[src/rtl/aud_pkg.sv]
// Shared types and defaults for the I2S DAC transmit path.
package aud_pkg;

    localparam int AUD_DATA_W = 16;

    typedef enum logic [1:0] {
        TX_IDLE  = 2'd0,
        TX_LEFT  = 2'd1,
        TX_RIGHT = 2'd2
    } aud_tx_state_e;

    typedef struct packed {
        logic signed [AUD_DATA_W-1:0] left;
        logic signed [AUD_DATA_W-1:0] right;
    } aud_frame_t;

endpackage

[src/rtl/aud_sync_fifo.sv]
// Single-clock FIFO with occupancy output; full/empty derived from the pointer difference.
module aud_sync_fifo
    import aud_pkg::*;
#(
    parameter int WIDTH = 2 * AUD_DATA_W,
    parameter int DEPTH = 4,
    localparam int AW   = $clog2(DEPTH)
) (
    input  logic             clk,
    input  logic             rst_n,
    input  logic             push,
    input  logic [WIDTH-1:0] wr_data,
    input  logic             pop,
    output logic [WIDTH-1:0] rd_data,
    output logic             full,
    output logic             empty,
    output logic [AW:0]      level
);

    logic [AW:0]      wr_ptr;
    logic [AW:0]      rd_ptr;
    logic [WIDTH-1:0] mem [DEPTH];
    logic             do_push;
    logic             do_pop;

    assign level   = wr_ptr - rd_ptr;
    assign full    = (level == (AW+1)'(DEPTH));
    assign empty   = (level == '0);
    assign do_push = push & ~full;
    assign do_pop  = pop & ~empty;
    assign rd_data = mem[rd_ptr[AW-1:0]];

    always_ff @(posedge clk or negedge rst_n) begin
        if (!rst_n) begin
            wr_ptr <= '0;
            rd_ptr <= '0;
        end else begin
            if (do_push) wr_ptr <= wr_ptr + 1'b1;
            if (do_pop)  rd_ptr <= rd_ptr + 1'b1;
        end
    end

    always_ff @(posedge clk) begin
        if (do_push) mem[wr_ptr[AW-1:0]] <= wr_data;
    end

endmodule

[src/rtl/aud_i2s_tx_fifo.sv]
// I2S DAC transmitter fed by a frame FIFO; one frame is popped at each left-slot start.
// Build option AUD_TX_HOLD_LAST_EN: on underrun repeat the last frame instead of sending silence.
module aud_i2s_tx_fifo
    import aud_pkg::*;
#(
    parameter int DATA_W  = AUD_DATA_W,
    parameter int DEPTH   = 4,
    parameter int MONO    = 0,
    localparam int LVL_W  = $clog2(DEPTH) + 1
) (
    input  logic                     i_bclk,
    input  logic                     i_rst_n,
    input  logic                     i_daclrck,
    input  logic                     i_en,
    input  logic                     i_valid,
    output logic                     o_ready,
    input  logic signed [DATA_W-1:0] i_left,
    input  logic signed [DATA_W-1:0] i_right,
    output logic                     o_aud_dacdat,
    output logic [LVL_W-1:0]         o_level,
    output logic                     o_underrun
);

    localparam int FIFO_W = DATA_W * (2 - MONO);
    localparam int CNT_W  = $clog2(DATA_W + 1);

    aud_tx_state_e state;
    aud_tx_state_e state_next;

    logic               lrck_q;
    logic               fall;
    logic               rise;
    logic               pop_req;
    logic               load;
    logic               full;
    logic               empty;
    logic [FIFO_W-1:0]  wr_data;
    logic [FIFO_W-1:0]  rd_data;
    logic signed [DATA_W-1:0] fifo_l, fifo_r;
    logic signed [DATA_W-1:0] frame_l, frame_r;
    logic signed [DATA_W-1:0] next_l, next_r;
    logic signed [DATA_W-1:0] slot_word;
    logic [DATA_W-1:0]  shift;
    logic [CNT_W-1:0]   cnt;

    generate
        if (MONO != 0) begin : g_mono
            assign wr_data = i_left;
            assign fifo_l  = rd_data;
            assign fifo_r  = rd_data;
        end else begin : g_stereo
            assign wr_data = {i_left, i_right};
            assign fifo_l  = rd_data[FIFO_W-1 -: DATA_W];
            assign fifo_r  = rd_data[DATA_W-1:0];
        end
    endgenerate

    aud_sync_fifo #(
        .WIDTH (FIFO_W),
        .DEPTH (DEPTH)
    ) u_fifo (
        .clk     (i_bclk),
        .rst_n   (i_rst_n),
        .push    (i_valid),
        .wr_data (wr_data),
        .pop     (pop_req),
        .rd_data (rd_data),
        .full    (full),
        .empty   (empty),
        .level   (o_level)
    );

    assign fall       = lrck_q & ~i_daclrck;
    assign rise       = ~lrck_q & i_daclrck;
    // Enable is only looked at on the left-slot boundary, so a frame always completes.
    assign pop_req    = fall & i_en & (state != TX_LEFT);
    assign load       = pop_req | (rise & (state == TX_LEFT));
    assign o_underrun = pop_req & empty;
    assign o_ready    = ~full;

    always_comb begin
        state_next = state;
        case (state)
            TX_IDLE:  if (fall && i_en) state_next = TX_LEFT;
            TX_LEFT:  if (rise) state_next = TX_RIGHT;
            TX_RIGHT: if (fall) state_next = i_en ? TX_LEFT : TX_IDLE;
            default:  state_next = TX_IDLE;
        endcase
    end

    always_comb begin
        next_l = frame_l;
        next_r = frame_r;
        if (pop_req) begin
            if (!empty) begin
                next_l = fifo_l;
                next_r = fifo_r;
            end
`ifdef AUD_TX_HOLD_LAST_EN
            else begin
                next_l = frame_l;
                next_r = frame_r;
            end
`else
            else begin
                next_l = '0;
                next_r = '0;
            end
`endif
        end
    end

    // The popped word must go out on the same edge it is read, so bypass the frame register.
    always_comb begin
        slot_word = (MONO != 0) ? frame_l : frame_r;
        if (pop_req) slot_word = next_l;
    end

    always_ff @(posedge i_bclk or negedge i_rst_n) begin
        if (!i_rst_n) begin
            lrck_q  <= 1'b0;
            state   <= TX_IDLE;
            frame_l <= '0;
            frame_r <= '0;
        end else begin
            lrck_q  <= i_daclrck;
            state   <= state_next;
            frame_l <= next_l;
            frame_r <= next_r;
        end
    end

    always_ff @(posedge i_bclk or negedge i_rst_n) begin
        if (!i_rst_n) begin
            o_aud_dacdat <= 1'b0;
            cnt          <= '0;
        end else if (state_next == TX_IDLE) begin
            o_aud_dacdat <= 1'b0;
            cnt          <= '0;
        end else if (load) begin
            o_aud_dacdat <= slot_word[DATA_W-1];
            cnt          <= CNT_W'(1);
        end else if (cnt < CNT_W'(DATA_W)) begin
            o_aud_dacdat <= shift[DATA_W-1];
            cnt          <= cnt + 1'b1;
        end else begin
            o_aud_dacdat <= 1'b0;
        end
    end

    always_ff @(posedge i_bclk) begin
        if (load) shift <= {slot_word[DATA_W-2:0], 1'b0};
        else      shift <= {shift[DATA_W-2:0], 1'b0};
    end

endmodule
[config.mk]
export PLATFORM = ihp-sg13g2
export DESIGN_NAME = aud_i2s_tx_fifo
export DESIGN_NICKNAME = d
export VERILOG_FILES = /design/src/rtl/aud_pkg.sv /design/src/rtl/aud_sync_fifo.sv /design/src/rtl/aud_i2s_tx_fifo.sv
export SDC_FILE = /design/constraint.sdc
export NUM_CORES = 1
export LEC_CHECK = 0
export BUFFER_PORTS_ARGS = -buffer_cell sg13g2_buf_2
export CAP_MARGIN = 40
export CORE_MARGIN = 24
export CORE_UTILIZATION = 25
export CTS_CLUSTER_DIAMETER = 40
export DETAILED_ROUTE_END_ITERATION = 12
export MAX_ROUTING_LAYER = Metal4
export PLACE_DENSITY = 0.41
export RECOVER_POWER = 100
export SYNTH_ARGS = -nofsm -noshare
export SYNTH_HDL_FRONTEND = slang
export SYNTH_HIERARCHICAL = 1
export SYNTH_SLANG_ARGS = --single-unit
[constraint.sdc]
create_clock -name i_bclk -period 1.8 [get_ports i_bclk]
set_input_delay 0 -clock i_bclk [delete_from_list [all_inputs] [get_ports i_bclk]]
set_output_delay 0 -clock i_bclk [all_outputs]
set_load 0.01 [all_outputs]
Yosys cells after proc, flatten, opt, wreduce, memory -nomap -nowiden
Memories as Yosys holds them, arrays and structs flattened.
Cells that the tools add are included.
Word-level totals
  memories kept: 1
  RAM bits: 128
  register bits after elaboration: 63
  logic and storage cells: 55
  output and inout port bits: 6
  latch bits: 0
  bits in read-only memories: 0
Memories
  u_fifo.mem: depth 4, bits a word 32, read ports 1, clocked after memory_dff 0, write ports 1, RTL line aud_sync_fifo.sv:22  | logic [WIDTH-1:0] mem [DEPTH];
Operators by class
  $lt $le $gt $ge: 1
  div/mod/pow operators: 0
  bitwise operators: 13
  multiply operators: 0
  shift-type cells: 0
  add/subtract/negate cells: 4
  muxes and demuxes: 18
  eq/ne operators: 4
  reductions and logical operators: 5
Operators with widths (count)
  2-to-1 mux 16 bit: 5
  2-to-1 mux 5 bit: 3
  AND 1 bit: 8
  adder 3 x 1 -> 3 bit, second input constant: 2
  2-to-1 mux 1 bit: 6
  2-to-1 mux 2 bit: 3
  one-hot mux 2 bit (3 select lines): 1
  adder 5 x 1 -> 5 bit, second input constant: 1
  less-than comparator 5 bit, second input constant: 1
  logical NOT 2 bit: 2
  NOT 1 bit: 4
  equality test 3 bit, second input constant: 1
  logical NOT 3 bit: 1
  nonzero test 3 bit: 1
  subtractor 3 bit: 1
  equality test 2 x 1 -> 1 bit, second input constant: 1
  equality test 2 bit, second input constant: 1
  inequality test 2 x 1 -> 1 bit, second input constant: 1
  logical AND 1 bit: 1
  bitwise OR 1 bit: 1

Logic depth before layout (Yosys ltp)
Gate-level depths: netlist (run 1).
  word-level depth: 8
  mapped depth: 9
  gate-level depth less buffers: 6

By module
Netlist (run 1), hierarchy kept.
Modules (own cells, without submodules)
  aud_sync_fifo: times used 1, cells an instance 359, area an instance 10821.1 µm²
  aud_i2s_tx_fifo: times used 1, cells an instance 192, area an instance 3521.4 µm²

Least setup slack after synthesis (run 1)
OpenSTA, ideal clock, no wires.
  path type: register to register
  from: register u_fifo.rd_ptr[0]
  to: register shift[11]
  stages on the path, launching flop included: 10
  path buffers: 4
  arrival time: 1168 ps
  period minus slack after synthesis: 1290 ps
  slack: 510 ps
  cells stage by stage: dfrbpq_1 > buf_1 > buf_2 > xnor2_1 > nand3_1 > inv_1 > buf_1 > buf_1 > nor2b_1 > mux2_1
Between the ends
  longest elaborated chain between the ends: 6
  elaborated cells on any way between the ends: 7
  those cells by class: add/sub: 1; mux: 4; reduce/logical: 1; memory: 1
RTL lines
  start: declaration: RTL line aud_sync_fifo.sv:21  | logic [AW:0] rd_ptr;
  start signal: assignment: RTL line aud_sync_fifo.sv:39  | if (do_pop) rd_ptr <= rd_ptr + 1'b1;
  subtractor 3 bit: RTL line aud_sync_fifo.sv:26  | assign level = wr_ptr - rd_ptr;
  logical NOT 3 bit: RTL line aud_sync_fifo.sv:28  | assign empty = (level == '0);
  named net empty: RTL line aud_i2s_tx_fifo.sv:36  | logic empty;
  2-to-1 mux 16 bit: RTL line aud_i2s_tx_fifo.sv:95  | if (!empty) begin
  2-to-1 mux 16 bit: RTL line aud_i2s_tx_fifo.sv:94  | if (pop_req) begin
  2-to-1 mux 16 bit: RTL line aud_i2s_tx_fifo.sv:116  | if (pop_req) slot_word = next_l;
  2-to-1 mux 16 bit: RTL line aud_i2s_tx_fifo.sv:152  | if (load) shift <= {slot_word[DATA_W-2:0], 1'b0};
  end signal: assignment: RTL line aud_i2s_tx_fifo.sv:152
  end signal: assignment: RTL line aud_i2s_tx_fifo.sv:153  | else shift <= {shift[DATA_W-2:0], 1'b0};
  end: declaration: RTL line aud_i2s_tx_fifo.sv:43  | logic [DATA_W-1:0] shift;
The timed path passes the listed nets, and every way through them passes these cells.
A chain may end at the register's enable or synchronous reset.

Worst setup path after layout (run 1)
  from: register u_fifo.rd_ptr[1]
  to: memory u_fifo/mem[1][22] (netlist bit)
Between the ends
  longest elaborated chain between the ends: 6
RTL lines
  subtractor 3 bit: RTL line aud_sync_fifo.sv:26
  equality test 3 bit: RTL line aud_sync_fifo.sv:27  | assign full = (level == (AW+1)'(DEPTH));
  NOT 1 bit: RTL line aud_sync_fifo.sv:29  | assign do_push = push & ~full;
  AND 1 bit: RTL line aud_sync_fifo.sv:29
  2-to-1 mux 1 bit: RTL line aud_sync_fifo.sv:44  | if (do_push) mem[wr_ptr[AW-1:0]] <= wr_data;
  2-to-1 mux 1 bit (not written as such): RTL line aud_sync_fifo.sv:44
  end: declaration: RTL line aud_sync_fifo.sv:22
No other way between the ends.

==> metrics.yaml, run 1 <==
core_mm2: 0.0561
die_w_um: 288
multiInputGateArea_mm2: 0.00528
hp-class: "in2reg"
areaGrowthSynthToFinish_pct: 25.1
synth.most_common_cell: "dfrbpq_1"
startpoint_type: "register"
cap_violations: 0
drt-vias-per-instance: 5.59
root_buffer: "buf_8"
drtAntennaViolNets: 0
avgSynthCellArea_um2: 26.0
tap_cells: 0
ir_drop_mv: 8.38
critPathMaxStageDelay_ns: 0.28
port_buffers: 42
drtIter0Drc: 136
synth_comb_area_leader: "multiplexers"
p_total_mw: 16.7
holdWs_ns: 0.208
synth_top_cell_area_share_pct: 59.4
yosys-top-cells-area: "dfrbpq_1, mux2_1, mux4_1"
yosysWarnings: 4
die_area_mm2: 0.0827
outcome: "finished with violations"
hold_viol_final: 0
synth-main-ff-cell: "dfrbpq_1"
ios: 43
placed_area_mm2: 0.0158
cts_resized: 0
dp.cells: 760
wl_metal2_um: 14000
endpoint_kind: "register"
initial_core_util_pct: 25.6
postSynthCellCount: 551
static-leakage-power_nw: 2510
relSlewSlack_pct: 85.8
final_cells: 861
nNetsFinal: 886
finalMaxSlewViolations: 0
wl_per_cell_um: 30.9
ys_ff_latch: 174
layout-drive-gt1-share_pct: 12.3
synthXorXnorAreaFrac_pct: 1.32
nFillCells: 3580
clk_latency_ns: 0.37
antenna_found_initial: 0
hpwl_um: 19900
violations: "max-fanout violations"
r2r_slack_ns: 0.21
grt_max_degree: 17
timing.final.crit_share_pct: 88.3
diodes: 0
ys_types: 32
wl_um: 26600
grt_use_total_pct: 6.06
synth_compound_area_share_pct: 2.78
synth_area_mm2: 0.0143
worstPathArrival_ns: 1.84
grt-ovfl-total: 0
wl_metal3_um: 12500
cpMaxStageDelayCell: "buf_1"
cts.sinks: 174
cpMostUsedCell: "buf_1"
worstMarginPinSlew_ns: 0.355
dp_slack_ns: 0.328
seq_area_frac_synth_pct: 59.4
powerDensity_mw_per_mm2: 931
path_max_fanout: 8
drc: 0
criticalPathCategory: "reg2reg"
design_area_mm2: 0.0179
ctsLongestPathBuffers: 3
setup_violations: 0
critPathRequiredTime_ns: 2.05
gp_congestion: 0.559
routed.top_layer: "Metal4"
period_minus_slack_ns: 1.59
path_clk_slew_ns: 0.03
rows: 62
cts_made_buffers: 49
die_h_um: 288
fmax_mhz: 629
synth_mux_area_share_pct: 26.8
cts_tree: "done"
yosys.area.top_type: "dfrbpq_1"
fin_ws_ns: 0.211
fin_worst_skew_ns: 0.00443
fanout_violations: 1
first_pass_iters: 4
grt_first_pass_wirelength_um: 40900
path_cells: "buf_1 > nand2b_1 > o21ai_1 > nor2_1 > buf_1 > buf_2 > mux2_1"
htreeDepth: 5
vias: 4815
grt_pass1_vias: 5673
yosys.area_share.simple_pct: 6.02
yosys-top-cells-count: "dfrbpq_1, mux2_1, mux4_1"
dr_wl_metal4_um: 86
regArea_mm2: 0.00852
[per-stage QoR]
step                      utilization, %  setup TNS, ns
after floorplan                        -              0
after global placement              28.2              0
final                               32.0              0
after CTS                           32.0              0
after global routing                32.0       -0.00138
after detailed placement            28.2              0
[cell usage in the layout, fill, tap and decap left out, types with 6 or more instances in the layout]
cell type / instances
nand2b_1: 21
a22oi_1: 10
nand3_1: 10
nand2_1: 26
buf_8: 34
xnor2_1: 10
nor2b_1: 15
inv_1: 26
nor2_1: 8
dlygate4sd3_1: 36
mux4_1: 32
o21ai_1: 27
buf_16: 16
buf_1: 59
dfrbpq_1: 174
mux2_2: 6
tiehi: 143
mux2_1: 138
buf_2: 46
[repair_timing]
action | 4_1_cts | 5_1_grt
hold endpoints to repair | 140 | 0
setup buffers | 0 | 2
setup endpoints to repair | 0 | 1
hold buffers | 36 | 0
[logic make-up after synthesis]
kind of cell           Yosys count
multiplexers                   176
flip-flops                     174
AND/OR/NAND/NOR                 96
buffers and inverters           48
AO/OA/AOI/OAI                   42
XOR/XNOR                        13
other                            2
[critical path, delay by kind of cell, from the launching register on]
kind	cells	cell delay [ns]
simple gates	2	0.23
mux	1	0.19
compound gates	1	0.08
buf+inv	3	0.74
flops	1	0.22
[report_power, final]
group | internal [mW] | switching [mW]
Clock | 2.66 | 1.29
Sequential | 7.78 | 0.691
Combinational | 2.56 | 1.71
[metal layers]
| layer | vias to the layer above | track usage (%) |
|---|---|---|
| Metal1 | 2618 | - |
| Metal5 | - | - |
| Metal4 | 0 | 0 |
| Metal2 | 2184 | 10.2 |
| Metal3 | 13 | 7.59 |
[flip-flops by register name, summed over array words and instances, names as in the netlist]
name / cells
frame_r: 16
u_fifo/wr_ptr: 3
shift: 15
cnt: 5
state: 2
lrck_q: 1
u_fifo/mem: 128
u_fifo/rd_ptr: 3
o_aud_dacdat: 1
[cell type report]
type	count	share of cell area, %
multi-input combinational	327	29.4
tie	143	5.78
inverter	12	0.364
sequential	174	47.5
timing repair buffer	142	8.12
clock buffer	49	8.38
clock inverter	14	0.425
[path summary, 6_finish.rpt]
kind | from | depth (start not counted) | end
setup / recovery | u_fifo/rd_ptr[1] | 7 | u_fifo/mem[1][22]
hold / removal | i_left[7] | 3 | u_fifo/mem[1][23]
setup reg to reg | u_fifo/rd_ptr[1] | 7 | u_fifo/mem[1][22]
hold reg to reg | shift[9] | 2 | shift[10]
max in group asynchronous | i_rst_n | 4 | frame_r[9]
min in group asynchronous | i_rst_n | 2 | u_fifo/rd_ptr[0]
Power figures use the tool's default switching activity.
==> run 2: changes to the inputs <==
Settings changed: CELL_PAD_IN_SITES_DETAIL_PLACEMENT set to 1, CELL_PAD_IN_SITES_GLOBAL_PLACEMENT set to 2, PLACE_DENSITY 0.41 to 0.5.
==> run 2 against run 1 <==
The flow still finishes with violations (max-fanout violations). Register-to-register slack worse by 0.05 ns. Sequential cell count stayed put. Clock skew is 0.00072 ns lower. First-iteration DRC count is 0.74% lower. Global-route usage is 0.31 points higher. Fmax is 2.8% lower. Sequential power hardly changed. Total power is 0.26% higher. Combinational power is 1% higher. Setup slack worse by 0.045 ns. Critical path type unchanged.
==> metrics.yaml, run 2 (synthesized netlist as in run 1, its figures left out) <==
drtIter0Drc: 135
p_seq_share_pct: 50.5
largest_reg_flops: 128
clk_latency_ns: 0.37
cpMostUsedCell: "buf_1"
htreeDepth: 5
path_buf_inv: 3
critPathRequiredTime_ns: 2.05
path_max_fanout: 8
layout_commonest_cell: "dfrbpq_1"
layout_common_cells: "dfrbpq_1, tiehi, mux2_1"
static-leakage-power_nw: 2450
nNetsFinal: 882
swShare_pct: 22.4
first_pass_iters: 4
drt-vias-per-instance: 5.63
period_minus_slack_ns: 1.63
worstPathArrival_ns: 1.89
drc: 0
grt_first_pass_wirelength_um: 42500
critPathMaxStageDelay_ns: 0.23
die_w_um: 288
finalMaxSlewViolations: 0
setup_violations: 0
switchingPower_mw: 3.75
timing.final.crit_share_pct: 90.8
rsz0062_at_grt: "no"
root_buffer: "buf_8"
cts_made_buffers: 49
hold_viol_final: 0
cts.sinks: 174
areaGrowthSynthToFinish_pct: 24.7
p_int_mw: 13.0
grt-ovfl-total: 0
port_buffers: 42
clock_power_share_pct: 23.7
powerDensity_mw_per_mm2: 936
gp_congestion: 0.556
outcome: "finished with violations"
antenna_found_initial: 0
tap_cells: 0
startpoint_type: "register"
worstMarginPinSlew_ns: 0.392
cts_tree: "done"
fanout_violations: 1
fin_util_pct: 31.9
combPwrFrac_pct: 25.9
final_cells: 857
initial_core_util_pct: 25.6
wl_per_cell_um: 32.7
drtAntennaViolNets: 0
hp-class: "in2reg"
path_clk_slew_ns: 0.03
hpwl_um: 20900
cts_resized: 0
rows: 62
core_mm2: 0.0561
wl_um: 28000
grt_max_degree: 17
crit_family: "buffers and inverters"
fmax_mhz: 612
grt_pass1_vias: 5671
dp.cells: 757
holdWs_ns: 0.206
path_cells: "buf_1 > nand2b_1 > o21ai_1 > nor2_2 > buf_1 > buf_2 > mux2_1"
die_area_mm2: 0.0827
cpMaxStageDelayCell: "buf_1"
ctsLongestPathBuffers: 3
cap_violations: 0
ios: 43
layout-drive-gt1-share_pct: 11.8
endpoint_kind: "register"
violations: "max-fanout violations"
fin_tns_setup_ns: 0
die_h_um: 288
relSlewSlack_pct: 84.3
ir_drop_mv: 10.8
grt_use_total_pct: 6.37
vias: 4825
fin_worst_skew_ns: 0.00371
criticalPathCategory: "reg2reg"
diodes: 0
run 2: cell types whose count changed in the layout (fill, tap and decap cells not counted):
cell,change
nor2_2,+1
nor2_1,-1
buf_8,-1
or2_2,-1
nor2b_2,-1
buf_1,-1
or2_1,+1
buf_2,-2
nand2_1,+1
nor2b_1,+1
nand2_2,-1
run 2: worst min-delay path, cell delays in order:
cell and delay [ns]:
dlygate4sd3_1 0.34, buf_2 0.09, mux2_1 0.09
run 2: layout make-up:
class	instances	area (µm²)
Clock buffer	49	1500
Timing Repair Buffer	138	1410
Sequential cell	174	8520
Inverter	12	65.3
Fill cell	3777	38200
Multi-Input combinational cell	327	5270
Tie cell	143	1040
Clock inverter	14	76.2
run 2: metrics by stage:
stage	power, mW	cell area [µm²]	setup WS [ns]
after floorplan	11.7	15400	0.510
after global placement	12.9	15800	0.160
after detailed placement	13.0	15800	0.144
after CTS	17.1	18000	0.0369
after global routing	17.6	17900	0.00568
final	16.7	17900	0.166
run 2: layer usage:
layer	GRT usage (%)	vias up	routed length, µm
Metal5	-	-	0
Metal4	0	0	97
Metal2	10.8	2207	14800
Metal1	-	2604	-
Metal3	7.94	14	13100
run 2: what timing repair did:
| action | in CTS | in global routing |
|---|---|---|
| hold buffers | 36 | 0 |
| setup buffers | 0 | 1 |
| endpoints found under the setup margin | 0 | 1 |
| hold endpoints to repair | 138 | 0 |
run 2: power by group through the flow:
stage | combinational (mW) | sequential (mW) | clock (mW)
after global placement | 4.44 | 8.47 | 0
after floorplan | 3.46 | 8.20 | 0
after global routing | 4.79 | 8.61 | 4.22
after CTS | 4.56 | 8.48 | 4.04
final | 4.33 | 8.45 | 3.96
after detailed placement | 4.48 | 8.53 | 0
run 2: final timing paths:
check / from / end / slack (ns) / cells past startpoint
worst max-delay path: u_fifo/rd_ptr[1] / u_fifo/mem[1][18] / 0.17 / 7
worst min-delay path: i_left[14] / u_fifo/mem[2][30] / 0.21 / 3
worst min register to register: shift[6] / shift[7] / 0.27 / 2
max in group asynchronous: i_rst_n / cnt[3] / 1.15 / 3
min in group asynchronous: i_rst_n / u_fifo/wr_ptr[0] / 0.35 / 2
worst max register to register: u_fifo/rd_ptr[1] / u_fifo/mem[1][18] / 0.17 / 7
==> run 3: changes to the inputs <==
Settings changed: REMOVE_ABC_BUFFERS set to 1.
==> run 3 against run 2 <==
The flow still finishes with violations (max-fanout violations). Core utilization up 0.097 points. Sequential cell count unchanged. Count of clock-buffer cells in the layout unchanged. Clock power about the same. Global-route usage down 0.077 points. Wire length down 1.8%. Setup slack better by 0.036 ns. Total power down 0.15%. Fmax up 2.3%. Cell count up 0.47%. First-iteration DRC count up 17%. Highest routed layer unchanged.
==> metrics.yaml, run 3 (synthesized netlist as in run 1, its figures left out) <==
outcome: "finished with violations"
violations: "max-fanout violations"
die_w_um: 288
startpoint_type: "register"
rsz0062_at_grt: "no"
hpwl_um: 20400
timing.final.crit_share_pct: 88.8
path_buf_inv: 2
critPathMaxStageDelay_ns: 0.41
ir_drop_mv: 7.20
core_mm2: 0.0561
placed_area_mm2: 0.0158
fmax_mhz: 626
period_minus_slack_ns: 1.60
hold_depth: 3
design_area_mm2: 0.0179
antenna_found_initial: 0
cts_tree: "done"
cp_num_cells: 5
layout_commonest_cell: "dfrbpq_1"
ios: 43
wl_metal3_um: 13100
cts_made_buffers: 49
wl_metal2_um: 14200
htreeDepth: 5
layout-drive-gt1-share_pct: 11.5
die_h_um: 288
multiInputGateArea_mm2: 0.00527
finalMaxSlewViolations: 0
crit_family: "buffers and inverters"
path_clk_slew_ns: 0.03
endpoint: "shift[8]"
cpMaxStageDelayCell: "buf_1"
clk_latency_ns: 0.37
layout_common_cells: "dfrbpq_1, tiehi, mux2_1"
grt-ovfl-total: 0
drt-vias-per-instance: 5.58
p_seq_share_pct: 50.4
root_buffer: "buf_8"
cap_violations: 0
diodes: 0
relSlewSlack_pct: 78.1
drtAntennaViolNets: 0
initial_core_util_pct: 25.6
rr_worst_depth: 5
nFillCells: 3768
wl_per_cell_um: 31.9
grt_pass1_vias: 5755
tap_cells: 0
reg2reg_from: "u_fifo/rd_ptr[0]"
criticalPathCategory: "reg2reg"
powerDensity_mw_per_mm2: 932
p_total_mw: 16.7
swShare_pct: 22.2
static-leakage-power_nw: 2450
worstPathArrival_ns: 1.85
regArea_mm2: 0.00852
hold_viol_final: 0
die_area_mm2: 0.0827
ctsLongestPathBuffers: 3
switchingPower_mw: 3.71
setup_violations: 0
hp-class: "in2reg"
drtIter0Drc: 158
grt_use_total_pct: 6.29
vias: 4807
grt_first_pass_wirelength_um: 42700
fin_util_pct: 32.0
regToRegEndpoint: "shift[8]"
areaGrowthSynthToFinish_pct: 25.1
fin_worst_skew_ns: 0.00457
gp_congestion: 0.557
endpoint_kind: "register"
cts.sinks: 174
path_max_fanout: 8
dp_slack_ns: 0.218
p_int_mw: 13.0
grt_max_degree: 17
worstMarginPinSlew_ns: 0.550
wl_um: 27500
combPwrFrac_pct: 25.9
cts_resized: 0
fin_ws_ns: 0.202
clock_power_share_pct: 23.7
nNetsFinal: 886
path_cells: "buf_2 > buf_1 > mux4_1 > nor2b_1 > mux2_1"
critPathRequiredTime_ns: 2.06
postCtsSetupBuffers: 0
fin_tns_setup_ns: 0
first_pass_iters: 4
largest_reg_flops: 128
drc: 0
dr_wl_metal4_um: 175
rows: 62
r2r_slack_ns: 0.20
fanout_violations: 1
startpoint: "u_fifo/rd_ptr[0]"
port_buffers: 42
## run 3: changes by cell type in the layout (fill, tap and decap cells not counted), sizes merged
cell,before,now
buf,151,155
## run 3: power by group through the flow
stage	combinational, mW	clock [mW]	sequential (mW)
finish	4.33	3.96	8.43
global route	4.79	4.22	8.58
CTS	4.51	4.04	8.46
detailed placement	4.42	0	8.50
global placement	4.39	0	8.43
floorplan	3.27	0	8.42
## run 3: worst min-delay path by stage
stage | startpoint | end | slack, ns
floorplan | i_daclrck | lrck_q | 0.03
global placement | i_right[12] | u_fifo/mem[3][12] | 0.22
detailed placement | i_left[0] | u_fifo/mem[2][16] | 0.22
CTS | i_left[0] | u_fifo/mem[2][16] | 0.18
global route | i_left[8] | u_fifo/mem[3][24] | 0.18
finish | i_right[9] | u_fifo/mem[3][9] | 0.21
## run 3: cell type report
cell class,count,area share [%]
clock inverters,14,0.425
tie cells,143,5.78
repair buffers,142,8.15
inverters,12,0.364
clock buffers,49,8.38
multi-input cells,327,29.4
flip-flops and latches,174,47.5
## run 3: what timing repair did
action	4_1_cts	5_1_grt
endpoints found under the hold margin	138	0
hold buffers	36	0
endpoints found under the setup margin	0	0
## run 3: tightest hold or removal path, delay by kind of cell
| family | cells | cell delay [ns] |
|---|---|---|
| muxes | 1 | 0.09 |
| buffers and inverters | 2 | 0.44 |
## run 3: per-layer routing
metal / track usage (%) / share of wire, % / vias up
Metal1: - / - / 2622
Metal3: 7.97 / 48 / 6
Metal5: - / 0 / -
Metal2: 10.5 / 52 / 2179
Metal4: 0 / 0.64 / 0
## run 3: metrics by stage
stage                     cells  hold slack, ns
after CTS                   861           0.176
after floorplan             656          0.0322
final                       861           0.208
after detailed placement    762           0.221
after global routing        861           0.175
after global placement      762           0.216
